===== config.mk =====
export PLATFORM = asap7
export DESIGN_NAME = instr_encoder
export DESIGN_NICKNAME = d
export VERILOG_FILES = /design/src/rtl/instr_encoder.sv
export SDC_FILE = /design/constraint.sdc
export NUM_CORES = 1
export LEC_CHECK = 0
export BUFFER_PORTS_ARGS = -buffer_cell BUFx4_ASAP7_75t_R
export CAP_MARGIN = 0
export CORE_ASPECT_RATIO = 0.6
export CORE_UTILIZATION = 40
export CORNER = TC
export CTS_CLUSTER_DIAMETER = 5
export DETAILED_ROUTE_END_ITERATION = 10
export MAX_ROUTING_LAYER = M5
export PLACE_DENSITY_LB_ADDON = 0.2
export SYNTH_ARGS = -nofsm -noshare
export SYNTH_HDL_FRONTEND = slang
export SYNTH_SLANG_ARGS = --single-unit

===== constraint.sdc =====
# times in ps, capacitances in fF
create_clock -name clk -period 900 [get_ports clk]
set_input_delay 180 -clock clk [delete_from_list [all_inputs] [get_ports clk]]
set_output_delay 180 -clock clk [all_outputs]
set_load 1 [all_outputs]

===== src/rtl/instr_encoder.sv =====
// ============================================================================
//  Module      : instr_encoder
//  Description : Builds 32-bit ARM-format instruction words from field-level
//                requests through a one-entry encode stage and an output FIFO.
//  Revision    : 1.0 - initial release
// ============================================================================
`default_nettype none

module instr_encoder #(
    parameter int FIFO_DEPTH = 4,
    parameter int CNT_W      = 16
) (
    input  logic                            clk,
    input  logic                            rst,
    input  logic                            in_valid,
    output logic                            in_ready,
    input  logic [1:0]                      in_type,
    input  logic [2:0]                      in_sub,
    input  logic [3:0]                      in_cond,
    input  logic [3:0]                      in_opcode,
    input  logic                            in_s,
    input  logic [3:0]                      in_rn,
    input  logic [3:0]                      in_rd,
    input  logic [11:0]                     in_op2,
    input  logic [5:0]                      in_mem_flags,
    input  logic                            in_link,
    input  logic [23:0]                     in_imm24,
    output logic                            out_valid,
    input  logic                            out_ready,
    output logic [31:0]                     out_instr,
    output logic                            err,
    output logic [CNT_W-1:0]                instr_count,
    output logic [$clog2(FIFO_DEPTH):0]     fifo_level
);

    localparam int              PTR_W   = $clog2(FIFO_DEPTH);
    localparam int              LVL_W   = PTR_W + 1;
    localparam logic [LVL_W:0]  C_DEPTH = (LVL_W + 1)'(FIFO_DEPTH);

    logic              r_stg_valid;
    logic [1:0]        r_type;
    logic [2:0]        r_sub;
    logic [3:0]        r_cond;
    logic [3:0]        r_opcode;
    logic              r_s;
    logic [3:0]        r_rn;
    logic [3:0]        r_rd;
    logic [11:0]       r_op2;
    logic [5:0]        r_mflags;
    logic              r_link;
    logic [23:0]       r_imm24;

    logic [31:0]       r_mem [FIFO_DEPTH];
    logic [PTR_W-1:0]  r_wptr;
    logic [PTR_W-1:0]  r_rptr;
    logic [LVL_W-1:0]  r_level;
    logic [CNT_W-1:0]  r_count;
    logic              r_err;

    logic [31:0]       w_word;
    logic              w_legal;
    logic              w_acc;
    logic              w_push;
    logic              w_pop;
    logic [LVL_W:0]    w_occ;

    // Occupancy counts the staged word so a push always finds room; pops are
    // deliberately not credited to keep out_ready off the in_ready path.
    assign w_occ     = {1'b0, r_level} + {{LVL_W{1'b0}}, r_stg_valid};
    assign in_ready  = !rst && (w_occ < C_DEPTH);
    assign w_acc     = in_valid && in_ready;
    assign w_push    = r_stg_valid && w_legal;
    assign out_valid = (r_level != '0);
    assign w_pop     = out_valid && out_ready;
    assign out_instr = out_valid ? r_mem[r_rptr] : 32'h0;

    assign err         = r_err;
    assign instr_count = r_count;
    assign fifo_level  = r_level;

    always_comb begin
        w_word  = 32'h0;
        w_legal = 1'b0;
        case (r_type)
            2'b01: begin
                case (r_sub)
                    3'b001: begin
                        w_word  = {r_cond, 2'b00, 1'b1, r_opcode, r_s, r_rn, r_rd, r_op2};
                        w_legal = 1'b1;
                    end
                    3'b010: begin
                        w_word  = {r_cond, 2'b00, 1'b0, r_opcode, r_s, r_rn, r_rd,
                                   r_op2[11:5], 1'b0, r_op2[3:0]};
                        w_legal = 1'b1;
                    end
                    3'b011: begin
                        w_word  = {r_cond, 2'b00, 1'b0, r_opcode, r_s, r_rn, r_rd,
                                   r_op2[11:8], 1'b0, r_op2[6:5], 1'b1, r_op2[3:0]};
                        w_legal = 1'b1;
                    end
                    default: begin
                        w_word  = 32'h0;
                        w_legal = 1'b0;
                    end
                endcase
            end
            2'b10: begin
                w_word  = {r_cond, 2'b01, r_mflags, r_rn, r_rd, r_op2};
                w_legal = 1'b1;
            end
            2'b11: begin
                w_word  = {r_cond, 3'b101, r_link, r_imm24};
                w_legal = 1'b1;
            end
            default: begin
                w_word  = 32'h0;
                w_legal = 1'b0;
            end
        endcase
    end

    always_ff @(posedge clk) begin
        if (w_acc) begin
            r_type   <= in_type;
            r_sub    <= in_sub;
            r_cond   <= in_cond;
            r_opcode <= in_opcode;
            r_s      <= in_s;
            r_rn     <= in_rn;
            r_rd     <= in_rd;
            r_op2    <= in_op2;
            r_mflags <= in_mem_flags;
            r_link   <= in_link;
            r_imm24  <= in_imm24;
        end
    end

    always_ff @(posedge clk) begin
        if (w_push && !rst) begin
            r_mem[r_wptr] <= w_word;
        end
    end

    always_ff @(posedge clk) begin
        if (rst) begin
            r_stg_valid <= 1'b0;
            r_wptr      <= '0;
            r_rptr      <= '0;
            r_level     <= '0;
            r_count     <= '0;
            r_err       <= 1'b0;
        end else begin
            r_stg_valid <= w_acc;
            r_err       <= r_stg_valid && !w_legal;
            if (w_push) begin
                r_wptr  <= r_wptr + 1'b1;
                r_count <= r_count + 1'b1;
            end
            if (w_pop) begin
                r_rptr <= r_rptr + 1'b1;
            end
            case ({w_push, w_pop})
                2'b10:   r_level <= r_level + 1'b1;
                2'b01:   r_level <= r_level - 1'b1;
                default: r_level <= r_level;
            endcase
        end
    end

endmodule

`default_nettype wire

# --- After elaboration in Yosys (flattened, before gate mapping) ---
# Memory sizes are Yosys's and may differ from the RTL's. A register that Yosys moved wholly into a read port is not among the register bits.
# Index checks and enable logic that the tools add are counted.
# Widths: inputs -> output; s select.
word_totals:
  regBits: 90
  mem_bits_rw: 128
  inputBits: 69
  output_inout_bits: 54
  elab_cells: 55
  mem_count: 1
memory_table:
  columns: ["name", "depth", "width", "rd", "rd_clocked_by_memory_dff", "write_ports", "line_no", "rtl"]
  rows:
  - ["r_mem", 4, 32, 1, 1, 1, "53", "logic [31:0] r_mem [FIFO_DEPTH];"]
classes:
  add_sub_neg: 6
  order_cmp: 1
  n_eq_ne: 8
  mux: 10
  n_reduce_logical: 12
ops:
  columns: ["cell", "n"]
  rows:
  - ["$pmux 32 s3", 2]
  - ["$mux 32", 1]
  - ["$add 16x1->16 const B", 1]
  - ["$eq 2x2->1 const B", 3]
  - ["$eq 3x2->1 const B", 2]
  - ["$logic_and 1x1->1", 6]
  - ["$pmux 3 s2", 1]
  - ["$add 2x1->2 const B", 2]
  - ["$add 3x1->4", 1]
  - ["$eq 2x1->1 const B", 2]
  - ["$lt 4x3->1 const B", 1]
  - ["$mux 2", 2]
  - ["$add 3x1->3 const B", 1]
  - ["$eq 3x1->1 const B", 1]
  - ["$mux 1", 3]
  - ["$reduce_bool 3->1", 1]
  - ["$reduce_or 3->1", 1]
  - ["$sub 3x1->3 const B", 1]
  - ["$logic_not 1->1", 2]
  - ["$pmux 1 s2", 1]
  - ["$reduce_bool 2->1", 1]
  - ["$reduce_or 2->1", 1]

# --- Logic depth before layout (Yosys ltp) ---
# Gate-level depths: netlist (run 1).
depth:
  depth_word: 8
  depth_mapped: 8
  ltp_nobuf: 5

# --- Least setup slack after synthesis (run 1) ---
# Ideal clock, no wire load.
synth_timing:
  kind: "input port to output port"
  startpoint: "input rst"
  endpoint: "output in_ready"
  t_arrival_ps: 227.6
  path_slack_ps: 492.4
  path_stages: 2
  cell_sequence: "INVx1 AND3x1"
synth_between:
  elab_chain_cells: 2
synth_lines:
  columns: ["item", "line_no", "rtl"]
  rows:
  - ["from (decl)", "14", "input logic rst,"]
  - ["$logic_not 1->1", "70", "assign in_ready = !rst && (w_occ < C_DEPTH);"]
  - ["$logic_and 1x1->1", "70", null]
  - ["to (decl)", "16", "output logic in_ready,"]
# Every way passes these cells.

==> results.json, run 1 <==
{
  "synth.ff_latch_count": 220,
  "synth.avg_cell_area_um2": 0.134,
  "main_flop_type_after_synthesis": "DFFHQNx1",
  "detailedRoute.firstIterationViolations": 207,
  "vias": 9295,
  "clock.fmax_mhz": 1430,
  "peakVddDrop_mv": 1.59,
  "io_pins": 123,
  "num-nets-final": 1232,
  "global_route_wire_length_before_repair_mm": 4.45,
  "report.final.setup_viol": 0,
  "die-area_um2": 446,
  "fp.coreArea_um2": 358,
  "report.power.total_mw": 1.05,
  "critical_path.slowest_cell": "DFFHQNx1",
  "synthCells": 1087,
  "post_route_cells_drive_above_1_share_pct": 37.0,
  "grt-ovfl-total": 0,
  "max_cap_viol_count": 0,
  "globalplace.congestion": 0.611,
  "cts_repair_resize_count": 0,
  "critical_path.startpoint_type": "flip-flop",
  "yosys-top-cells-area": "DFFHQNx1 (44%), NAND2x1 (12%), OA21x2 (11%), OA211x2 (5.9%), AO21x1 (4.7%)",
  "seq_area_frac_synth_pct": 44.1,
  "min_period_ps": 699,
  "run_status": "complete, no violations",
  "grt_setup_unrepaired": "no",
  "chipWidth_um": 26.6,
  "routed_via_density": 7.19,
  "max-clock-path-buffers": 3,
  "route.antenna.remaining_nets": 0,
  "synth_top_area_share_pct": 44.1,
  "area_of_combinational_cells_with_multiple_inputs_um2": 67.5,
  "detailedPlacementHpwl_mm": 2.02,
  "pin_count_of_the_biggest_net_entering_global_routing": 75,
  "p_leak_nw": 148,
  "worst-endpoint-required_ps": 720,
  "synth_area_leader_cell": "DFFHQNx1",
  "hold_viol": 0,
  "cts.root.buffer_cell": "BUFx8",
  "timing.final.max_slew_violations": 0,
  "std_cell_rows": 54,
  "min_period_over_period_pct": 77.6,
  "wl_per_cell_um": 2.26,
  "yosys_warnings": 1,
  "layout.filler_cells": 1800,
  "crit_chain": "INVx1 > OA211x2 > OA21x2 > BUFx4",
  "antenna_cells": 0,
  "endpoint_kind": "output port",
  "relative_slew_margins_pct": 16.6,
  "cts.sink_count": 220,
  "tritoncts": "done",
  "grt_pass1_vias": 8137,
  "cp.arrival_ps": 519,
  "drt_wl_total_mm": 2.93,
  "postSynth.asyncResetShare_pct": 0,
  "critical_path.max_stage_delay_ps": 136,
  "timing_worst_setup_path_type": "reg -> out",
  "gr-usage-all-layers_pct": 10.1,
  "layout.cells.most_common": "DFFHQNx1",
  "worst-slew-pin-transition_ps": 267,
  "cts-buffers-inserted": 27,
  "htree_levels": 1,
  "die_h_um": 16.8,
  "cts.hold.buffers_added": 0,
  "port_buffers": 122,
  "syn-num-nets": 1156,
  "path_clk_slew_ps": 14,
  "power_density_nw_per_um2": 6320,
  "seqCellArea_um2": 64.2,
  "syn2layout_area_growth_pct": 13.7,
  "critical_path_peak_fanout": 33,
  "r2r_setup_slack_ps": 424,
  "timing.setup.tns_ps": 0,
  "cts_setup_buffers": 0,
  "most-common-layout-cells": "DFFHQNx1 (219), NAND2x1 (193), OA21x2 (157)",
  "drt_first_pass_iters": 4,
  "syn_area_um2": 145,
  "timing.hold.worst.class": "reg -> reg",
  "clock_latency_at_the_later_pin_of_the_worst_skew_pair_ps": 95,
  "initial_core_util_pct": 40.6,
  "detail_route.drc_violations": 0,
  "fin_worst_skew_ps": 9.78,
  "netlist-cell-type-count": 28
}
-- report_power, final --
part / switching (mW) / internal (mW)
clock network: 0.154 / 0.239
registers: 0.0489 / 0.376
logic: 0.0867 / 0.140
-- cell families (layout without fill, tap and decap cells) --
logic type | count (synthesis) | after routing | synth area share, %
DFF | 220 | 220 | 44.1
and+or+nand+nor | 325 | 325 | 20.0
xor gates and xnor gates | 8 | 8 | 0.883
AOI/OAI and AO/OA | 351 | 351 | 25.6
buffers and inverters | 183 | 280 | 9.40
-- state kept, by name, summed over array words and instances, names as in the netlist, 4 cells and up, named ones only --
signal       cells
r_opcode         4
r_rn             4
r_op2           12
r_rd             4
r_mflags         6
r_cond           4
instr_count     16
r_imm24         24
r_mem          128
-- worst max-delay path: cells and delay by family, from the launching register on --
kind | cells | cell delay [ps]
buffers and inverters | 2 | 160
flip-flops | 1 | 136
AO/OA/AOI/OAI | 2 | 116
-- path summary, 6_finish.rpt --
check                    startpoint                endpoint  cells after the start
min reg2reg  r_mem[2][20]$_DFFE_PP_  r_mem[2][20]$_DFFE_PP_                      2
max                       flip-flop            out_instr[3]                      4
min          r_mem[2][20]$_DFFE_PP_  r_mem[2][20]$_DFFE_PP_                      2
max reg2reg     r_type[0]$_DFFE_PP_   r_mem[2][5]$_DFFE_PP_                      4
-- through the flow --
step                instances  area [um^2]  util [%]  setup slack (ps)  hold slack [ps]
finish                   1292          165      46.1               201             65.6
global route             1292          165      46.1               164             66.8
CTS                      1292          165      46.1               192             65.8
detailed placement       1242          152      42.6               294             65.3
global placement         1242          152      42.6               296             65.2
floorplan                1087          145         -               492             63.6
-- per-layer routing --
metal	share of wire [%]	routed length (um)	GRT usage [%]	vias to the layer above
M6	0	0	-	0
M1	-	-	-	3766
M2	53	1560	23.0	5051
M7	0	0	-	-
M5	3.3	97	1.58	0
M3	37	1090	11.9	363
M4	6.2	180	2.09	115
-- cell usage after synthesis (8+ instances only) --
cell type	number
DFFHQNx1	220
NAND2x1	193
OA21x2	157
INVx1	101
AO21x1	78
NOR2x1	76
OA211x2	74
BUFx2	42
OAI22x1	23
BUFx3	15
OAI21x1	14
AND2x2	12
BUFx12f	12
AND3x1	10
OR4x1	10
OR5x1	8
XNOR2x2	8
-- cell type report --
class	instances	share of cell area [%]
multi-input combinational	684	40.9
inverter	101	2.67
timing repair buffer	129	7.97
clock inverter	18	2.02
tap	108	1.91
sequential	220	38.8
clock buffer	32	5.74
Power figures use the tool's default switching activity.
==> run 2: changes to the inputs <==
--- a/config.mk
+++ b/config.mk
@@ -5,6 +5,7 @@
 export SDC_FILE = /design/constraint.sdc
 export NUM_CORES = 1
 export LEC_CHECK = 0
+export ABC_AREA = 1
 export BUFFER_PORTS_ARGS = -buffer_cell BUFx4_ASAP7_75t_R
 export CAP_MARGIN = 0
 export CORE_ASPECT_RATIO = 0.6
==> constraint.sdc (replaced) <==
# times in ps, capacitances in fF
create_clock -name clk -period 645 [get_ports clk]
set_input_delay 129 -clock clk [delete_from_list [all_inputs] [get_ports clk]]
set_output_delay 129 -clock clk [all_outputs]
set_load 1 [all_outputs]
==> results.json, run 2 <==
{
  "run_status": "complete, no violations",
  "io_pins": 123,
  "finalHoldWorstSlack_ps": 59.4,
  "gr-usage-all-layers_pct": 11.4,
  "synth_comb_area_leader": "compound AO/OA/AOI/OAI gates",
  "cts.sink_count": 220,
  "route.antenna.remaining_nets": 0,
  "htree_levels": 1,
  "timing.setup.tns_ps": 0,
  "hold_viol": 0,
  "area_of_combinational_cells_with_multiple_inputs_um2": 73.0,
  "clock.fmax_mhz": 1820,
  "yosys_warnings": 1,
  "chipWidth_um": 27.0,
  "placed_cell_area_um2": 160,
  "critical_path_stages": 6,
  "layout.cells.most_common": "AO21x1",
  "cts_setup_buffers": 0,
  "timing_worst_setup_path_type": "reg -> reg",
  "largest_reg_flops": 128,
  "worst-slew-pin-transition_ps": 273,
  "cts.root.buffer_cell": "BUFx8",
  "path_clk_slew_ps": 13,
  "post_route_cells_drive_above_1_share_pct": 20.7,
  "die_h_um": 17.0,
  "synth_fa_ha_area_share_pct": 0,
  "std_cell_rows": 55,
  "postSynth.asyncResetShare_pct": 0,
  "timing.hold.worst_path_depth": 1,
  "max_cap_viol_count": 0,
  "seq_area_frac_synth_pct": 42.9,
  "timing.final.max_slew_violations": 0,
  "timing.hold.worst.class": "reg -> reg",
  "pin_count_of_the_biggest_net_entering_global_routing": 65,
  "grt_pass1_vias": 9228,
  "layout.filler_cells": 1872,
  "r2r.worst_path.cells": 6,
  "cts.hold.buffers_added": 0,
  "yosysMostFrequentCell": "AO21x1",
  "vias": 10300,
  "cp.buffers_inverters": 0,
  "detailedRoute.firstIterationViolations": 231,
  "die-area_um2": 458,
  "cts-buffers-inserted": 26,
  "seqPwrFrac_pct": 34.6,
  "max-clock-path-buffers": 3,
  "global_route_wire_length_before_repair_mm": 5.08,
  "combinationalPowerShare_pct": 36.1,
  "yosys.area_share.xor_xnor_pct": 0.107,
  "cts_repair_resize_count": 0,
  "grt-ovfl-total": 0,
  "port_buffers": 122,
  "synth_top_area_share_pct": 42.9,
  "syn_area_um2": 150,
  "num-nets-final": 1318,
  "synth.avg_cell_area_um2": 0.128,
  "antenna_cells": 0,
  "tritoncts": "done",
  "drt_wl_total_mm": 3.32,
  "clock_power_share_pct": 29.3,
  "regMostFlops": "r_mem",
  "p_sw_share_pct": 33.7,
  "detail_route.drc_violations": 0,
  "critical_path.max_stage_delay_ps": 137,
  "power_density_nw_per_um2": 10800,
  "routed_via_density": 7.45,
  "synth-compound-area-share_pct": 34.0,
  "most-common-layout-cells": "AO21x1 (234), DFFHQNx1 (218), INVx1 (125)",
  "cp.arrival_ps": 630,
  "p_leak_nw": 153,
  "initial_core_util_pct": 40.5,
  "detailedPlacementHpwl_mm": 2.22,
  "p_switching_uw": 626,
  "main_flop_type_after_synthesis": "DFFHQNx1",
  "syn2layout_area_growth_pct": 15.1,
  "min_period_ps": 550,
  "synthCells": 1169,
  "clock_latency_at_the_later_pin_of_the_worst_skew_pair_ps": 94,
  "drt_first_pass_iters": 3,
  "peakVddDrop_mv": 2.36,
  "final_util_pct": 46.6,
  "most_common_library_cells_after_synthesis": "AO21x1 (234), DFFHQNx1 (220), INVx1 (127)",
  "relative_slew_margins_pct": 14.7,
  "crit_family": "simple AND/OR/NAND/NOR gates",
  "synth_simple_gate_area_share_pct": 14.7,
  "netlist-cell-type-count": 27,
  "report.final.setup_viol": 0,
  "critical_path.startpoint_type": "flip-flop",
  "endpoint_kind": "flip-flop",
  "internal-power_mw": 1.23,
  "grt_setup_unrepaired": "no",
  "yosys-top-cells-area": "DFFHQNx1 (43%), AO21x1 (14%), OAI21x1 (7.1%), AOI21x1 (6.5%), NAND2x1 (4.7%)",
  "path_common_cell": "NOR2x2",
  "min_period_over_period_pct": 85.2,
  "finalInstanceArea_um2": 172,
  "fin_worst_skew_ps": 9.96,
  "critical_path_peak_fanout": 45,
  "worst-endpoint-required_ps": 726,
  "globalplace.congestion": 0.601,
  "critical_path.slowest_cell": "NOR2x2",
  "fp.coreArea_um2": 370,
  "wl_per_cell_um": 2.41,
  "crit_chain": "NOR2x1 > AOI21x1 > NOR2x2 > NAND2x2 > NOR2x2 > AO21x2",
  "seqCellArea_um2": 64.2,
  "synth.ff_latch_count": 220,
  "syn-num-nets": 1238,
  "synth_area_leader_cell": "DFFHQNx1"
}
-- run 2: worst paths after layout --
path	from	end	slack [ps]
worst max register to register	r_type[0]$_DFFE_PP_	r_mem[1][24]$_DFFE_PP_	95
worst min register to register	instr_count[5]$_SDFFE_PP0P_	instr_count[5]$_SDFFE_PP0P_	59
worst min-delay path	instr_count[5]$_SDFFE_PP0P_	instr_count[5]$_SDFFE_PP0P_	59
worst max-delay path	r_type[0]$_DFFE_PP_	r_mem[1][24]$_DFFE_PP_	95
-- run 2: kinds of logic (layout without fill, tap and decap cells) --
group / Yosys count / count (layout)
AO/OA/AOI/OAI: 496 / 496
flip-flops: 220 / 220
AND/OR/NAND/NOR: 239 / 239
buffers and inverters: 213 / 312
XOR/XNOR: 1 / 1
-- run 2: power by group through the flow --
| stage | clock (mW) | sequential (mW) | combinational (mW) |
|---|---|---|---|
| after floorplan | 0 | 0.646 | 0.519 |
| after global placement | 0 | 0.655 | 0.670 |
| after detailed placement | 0 | 0.654 | 0.673 |
| after CTS | 0.547 | 0.643 | 0.675 |
| after global routing | 0.562 | 0.648 | 0.706 |
| final | 0.544 | 0.643 | 0.669 |
-- run 2: worst reg2reg max path: stages (launching register included) --
cell and delay, ps:
DFFHQNx1 71, NOR2x1 26, AOI21x1 53, NOR2x2 60, NAND2x2 90, NOR2x2 152
AO21x2 84
-- run 2: layout make-up --
type,instances,share of cell area [%]
Clock buffer,33,5.74
Sequential cell,220,37.3
Timing Repair Buffer,134,7.84
Tap cell,110,1.86
Clock inverter,14,1.52
Multi-Input combinational cell,736,42.4
Inverter,131,3.38
-- run 2: metal layers --
metal | GRT usage (%) | vias to the layer above | wire length [um] | share of wire (%)
M7 | - | - | 0 | 0
M1 | - | 4075 | - | -
M3 | 14.2 | 472 | 1310 | 39
M5 | 1.56 | 0 | 91 | 2.7
M4 | 2.20 | 113 | 263 | 7.9
M2 | 25.0 | 5601 | 1660 | 50
M6 | - | 0 | 0 | 0
-- run 2: through the flow --
stage / worst slack, ps / cells / power, mW
after floorplan: 220 / 1169 / 1.17
after global placement: 118 / 1331 / 1.33
after detailed placement: 118 / 1331 / 1.33
after CTS: 115 / 1378 / 1.87
after global routing: 73.6 / 1378 / 1.92
final: 95.4 / 1378 / 1.86
==> run 3: changes to the inputs <==
==> constraint.sdc (replaced) <==
# times in ps, capacitances in fF
create_clock -name clk -period 447 [get_ports clk]
set_input_delay 89.4 -clock clk [delete_from_list [all_inputs] [get_ports clk]]
set_output_delay 89.4 -clock clk [all_outputs]
set_load 1 [all_outputs]
==> results.json, run 3 (synthesis gave the netlist of run 2 again) <==
{
  "power_density_nw_per_um2": 15800,
  "detailedRoute.firstIterationViolations": 159,
  "pin_count_of_the_biggest_net_entering_global_routing": 65,
  "hold_viol": 0,
  "worst-slew-pin-transition_ps": 144,
  "grt_setup_unrepaired": "no",
  "timing.final.max_slew_violations": 0,
  "dpl_worst_slack_ps": 87.2,
  "routed_via_density": 7.50,
  "max_cap_viol_count": 0,
  "wl_per_cell_um": 2.43,
  "r2r.worst_path.cells": 6,
  "timing.hold.worst.class": "in -> reg",
  "report.final.setup_viol": 0,
  "worst-endpoint-required_ps": 358,
  "syn2layout_area_growth_pct": 16.8,
  "crit_path_end": "out_instr[16]",
  "relative_slew_margins_pct": 55.1,
  "clock.fmax_mhz": 2320,
  "grt-ovfl-total": 0,
  "die-area_um2": 458,
  "run_status": "complete, no violations",
  "most-common-layout-cells": "AO21x1 (234), DFFHQNx1 (218), INVx1 (124)",
  "p_switching_uw": 905,
  "instances_no_fill": 1399,
  "cp.arrival_ps": 341,
  "regMostFlops": "r_mem",
  "p_leak_nw": 159,
  "port_buffers": 122,
  "postLayoutSetupSlackWorst_ps": 16.7,
  "critical_path.startpoint_type": "flip-flop",
  "peakVddDrop_mv": 5.04,
  "endpoint_kind": "output port",
  "rr_endpoint": "r_mem[3][15]$_DFFE_PP_",
  "max-clock-path-buffers": 3,
  "num-nets-final": 1337,
  "r2r_setup_slack_ps": 83,
  "vias": 10500,
  "path_clk_slew_ps": 12,
  "route.antenna.remaining_nets": 0,
  "detailedPlacementHpwl_mm": 2.29,
  "largest_reg_flops": 128,
  "min_period_ps": 430,
  "grt_pass1_vias": 9303,
  "std_cell_rows": 55,
  "layout.cells.most_common": "AO21x1",
  "antenna_cells": 0,
  "layout.filler_cells": 1866,
  "die_h_um": 17.0,
  "detail_route.drc_violations": 0,
  "critical_path_peak_fanout": 26,
  "globalplace.congestion": 0.595,
  "cts-buffers-inserted": 29,
  "seqPwrFrac_pct": 33.5,
  "clock_power_share_pct": 31.0,
  "initial_core_util_pct": 40.5,
  "placed_cells": 1347,
  "combinationalPowerShare_pct": 35.5,
  "critical_path.reg2reg.startpoint": "r_type[0]$_DFFE_PP_",
  "p_sw_share_pct": 32.8,
  "htree_levels": 1,
  "internal-power_mw": 1.86,
  "chipWidth_um": 27.0,
  "io_pins": 123,
  "tritoncts": "done",
  "drt_wl_total_mm": 3.40,
  "drt_first_pass_iters": 3,
  "min_period_over_period_pct": 96.3,
  "gr-usage-all-layers_pct": 11.5,
  "clock_latency_at_the_later_pin_of_the_worst_skew_pair_ps": 100,
  "fin_worst_skew_ps": 12.0,
  "cts.sink_count": 220,
  "timing_worst_setup_path_type": "reg -> out",
  "cts.root.buffer_cell": "BUFx8",
  "fp.coreArea_um2": 370,
  "global_route_wire_length_before_repair_mm": 5.14,
  "post_route_cells_drive_above_1_share_pct": 22.1
}
run 3: area by class of cell:
cell class	count	area (um^2)	share of cell area (%)
clock buffer	42	11.6	6.67
clock inverter	10	1.52	0.868
inverter	131	5.86	3.36
multi-input combinational	736	73.0	41.8
sequential	220	64.2	36.7
tap	110	3.21	1.84
timing repair buffer	150	15.3	8.73
run 3: what timing repair did:
action                     CTS  global route
resized for setup            1             6
setup endpoints to repair   20            32
setup buffers                0             0
hold buffers                 0             0
run 3: metal layers:
metal	GRT usage, %	routed length [um]
M2	25.8	1740
M3	14.0	1310
M4	2.14	253
M5	1.68	101
M6	-	0
M7	-	0
run 3: worst min path at each step:
| stage | start | end | depth (start not counted) |
|---|---|---|---|
| 3_3_place_gp | instr_count[5]$_SDFFE_PP0P_ | instr_count[5]$_SDFFE_PP0P_ | 1 |
| 3_5_place_dp | instr_count[5]$_SDFFE_PP0P_ | instr_count[5]$_SDFFE_PP0P_ | 1 |
| 5_1_grt | rst | instr_count[11]$_SDFFE_PP0P_ | 2 |
| 2_1_floorplan | instr_count[5]$_SDFFE_PP0P_ | instr_count[5]$_SDFFE_PP0P_ | 1 |
| 6_report | rst | instr_count[11]$_SDFFE_PP0P_ | 2 |
| 4_1_cts | rst | instr_count[11]$_SDFFE_PP0P_ | 2 |
run 3: power groups by stage:
stage                     Sequential, mW  Combinational [mW]  Clock (mW)
after global placement             0.941               0.980           0
after CTS                          0.926               0.987       0.862
final                              0.926               0.980       0.857
after detailed placement           0.941               0.984           0
after global routing               0.935                1.03       0.883
after floorplan                    0.933               0.748           0
run 3: per-stage QoR:
step,total power [mW],area [um^2],TNS [ps],utilization (%),hold slack [ps]
floorplan,1.68,150,0,-,55.6
global placement,1.92,161,0,43.7,58.4
detailed placement,1.93,161,0,43.7,59.1
CTS,2.77,175,-8.25,47.2,14.1
global route,2.85,175,0,47.3,13.9
finish,2.76,175,0,47.3,16.0
run 3: worst max-delay path, stage by stage, from the launching register on:
cell	delay, ps
DFFHQNx2	64
INVx4	29
BUFx3	45
AO21x1	30
AO21x1	24
AOI21x1	12
BUFx4	29
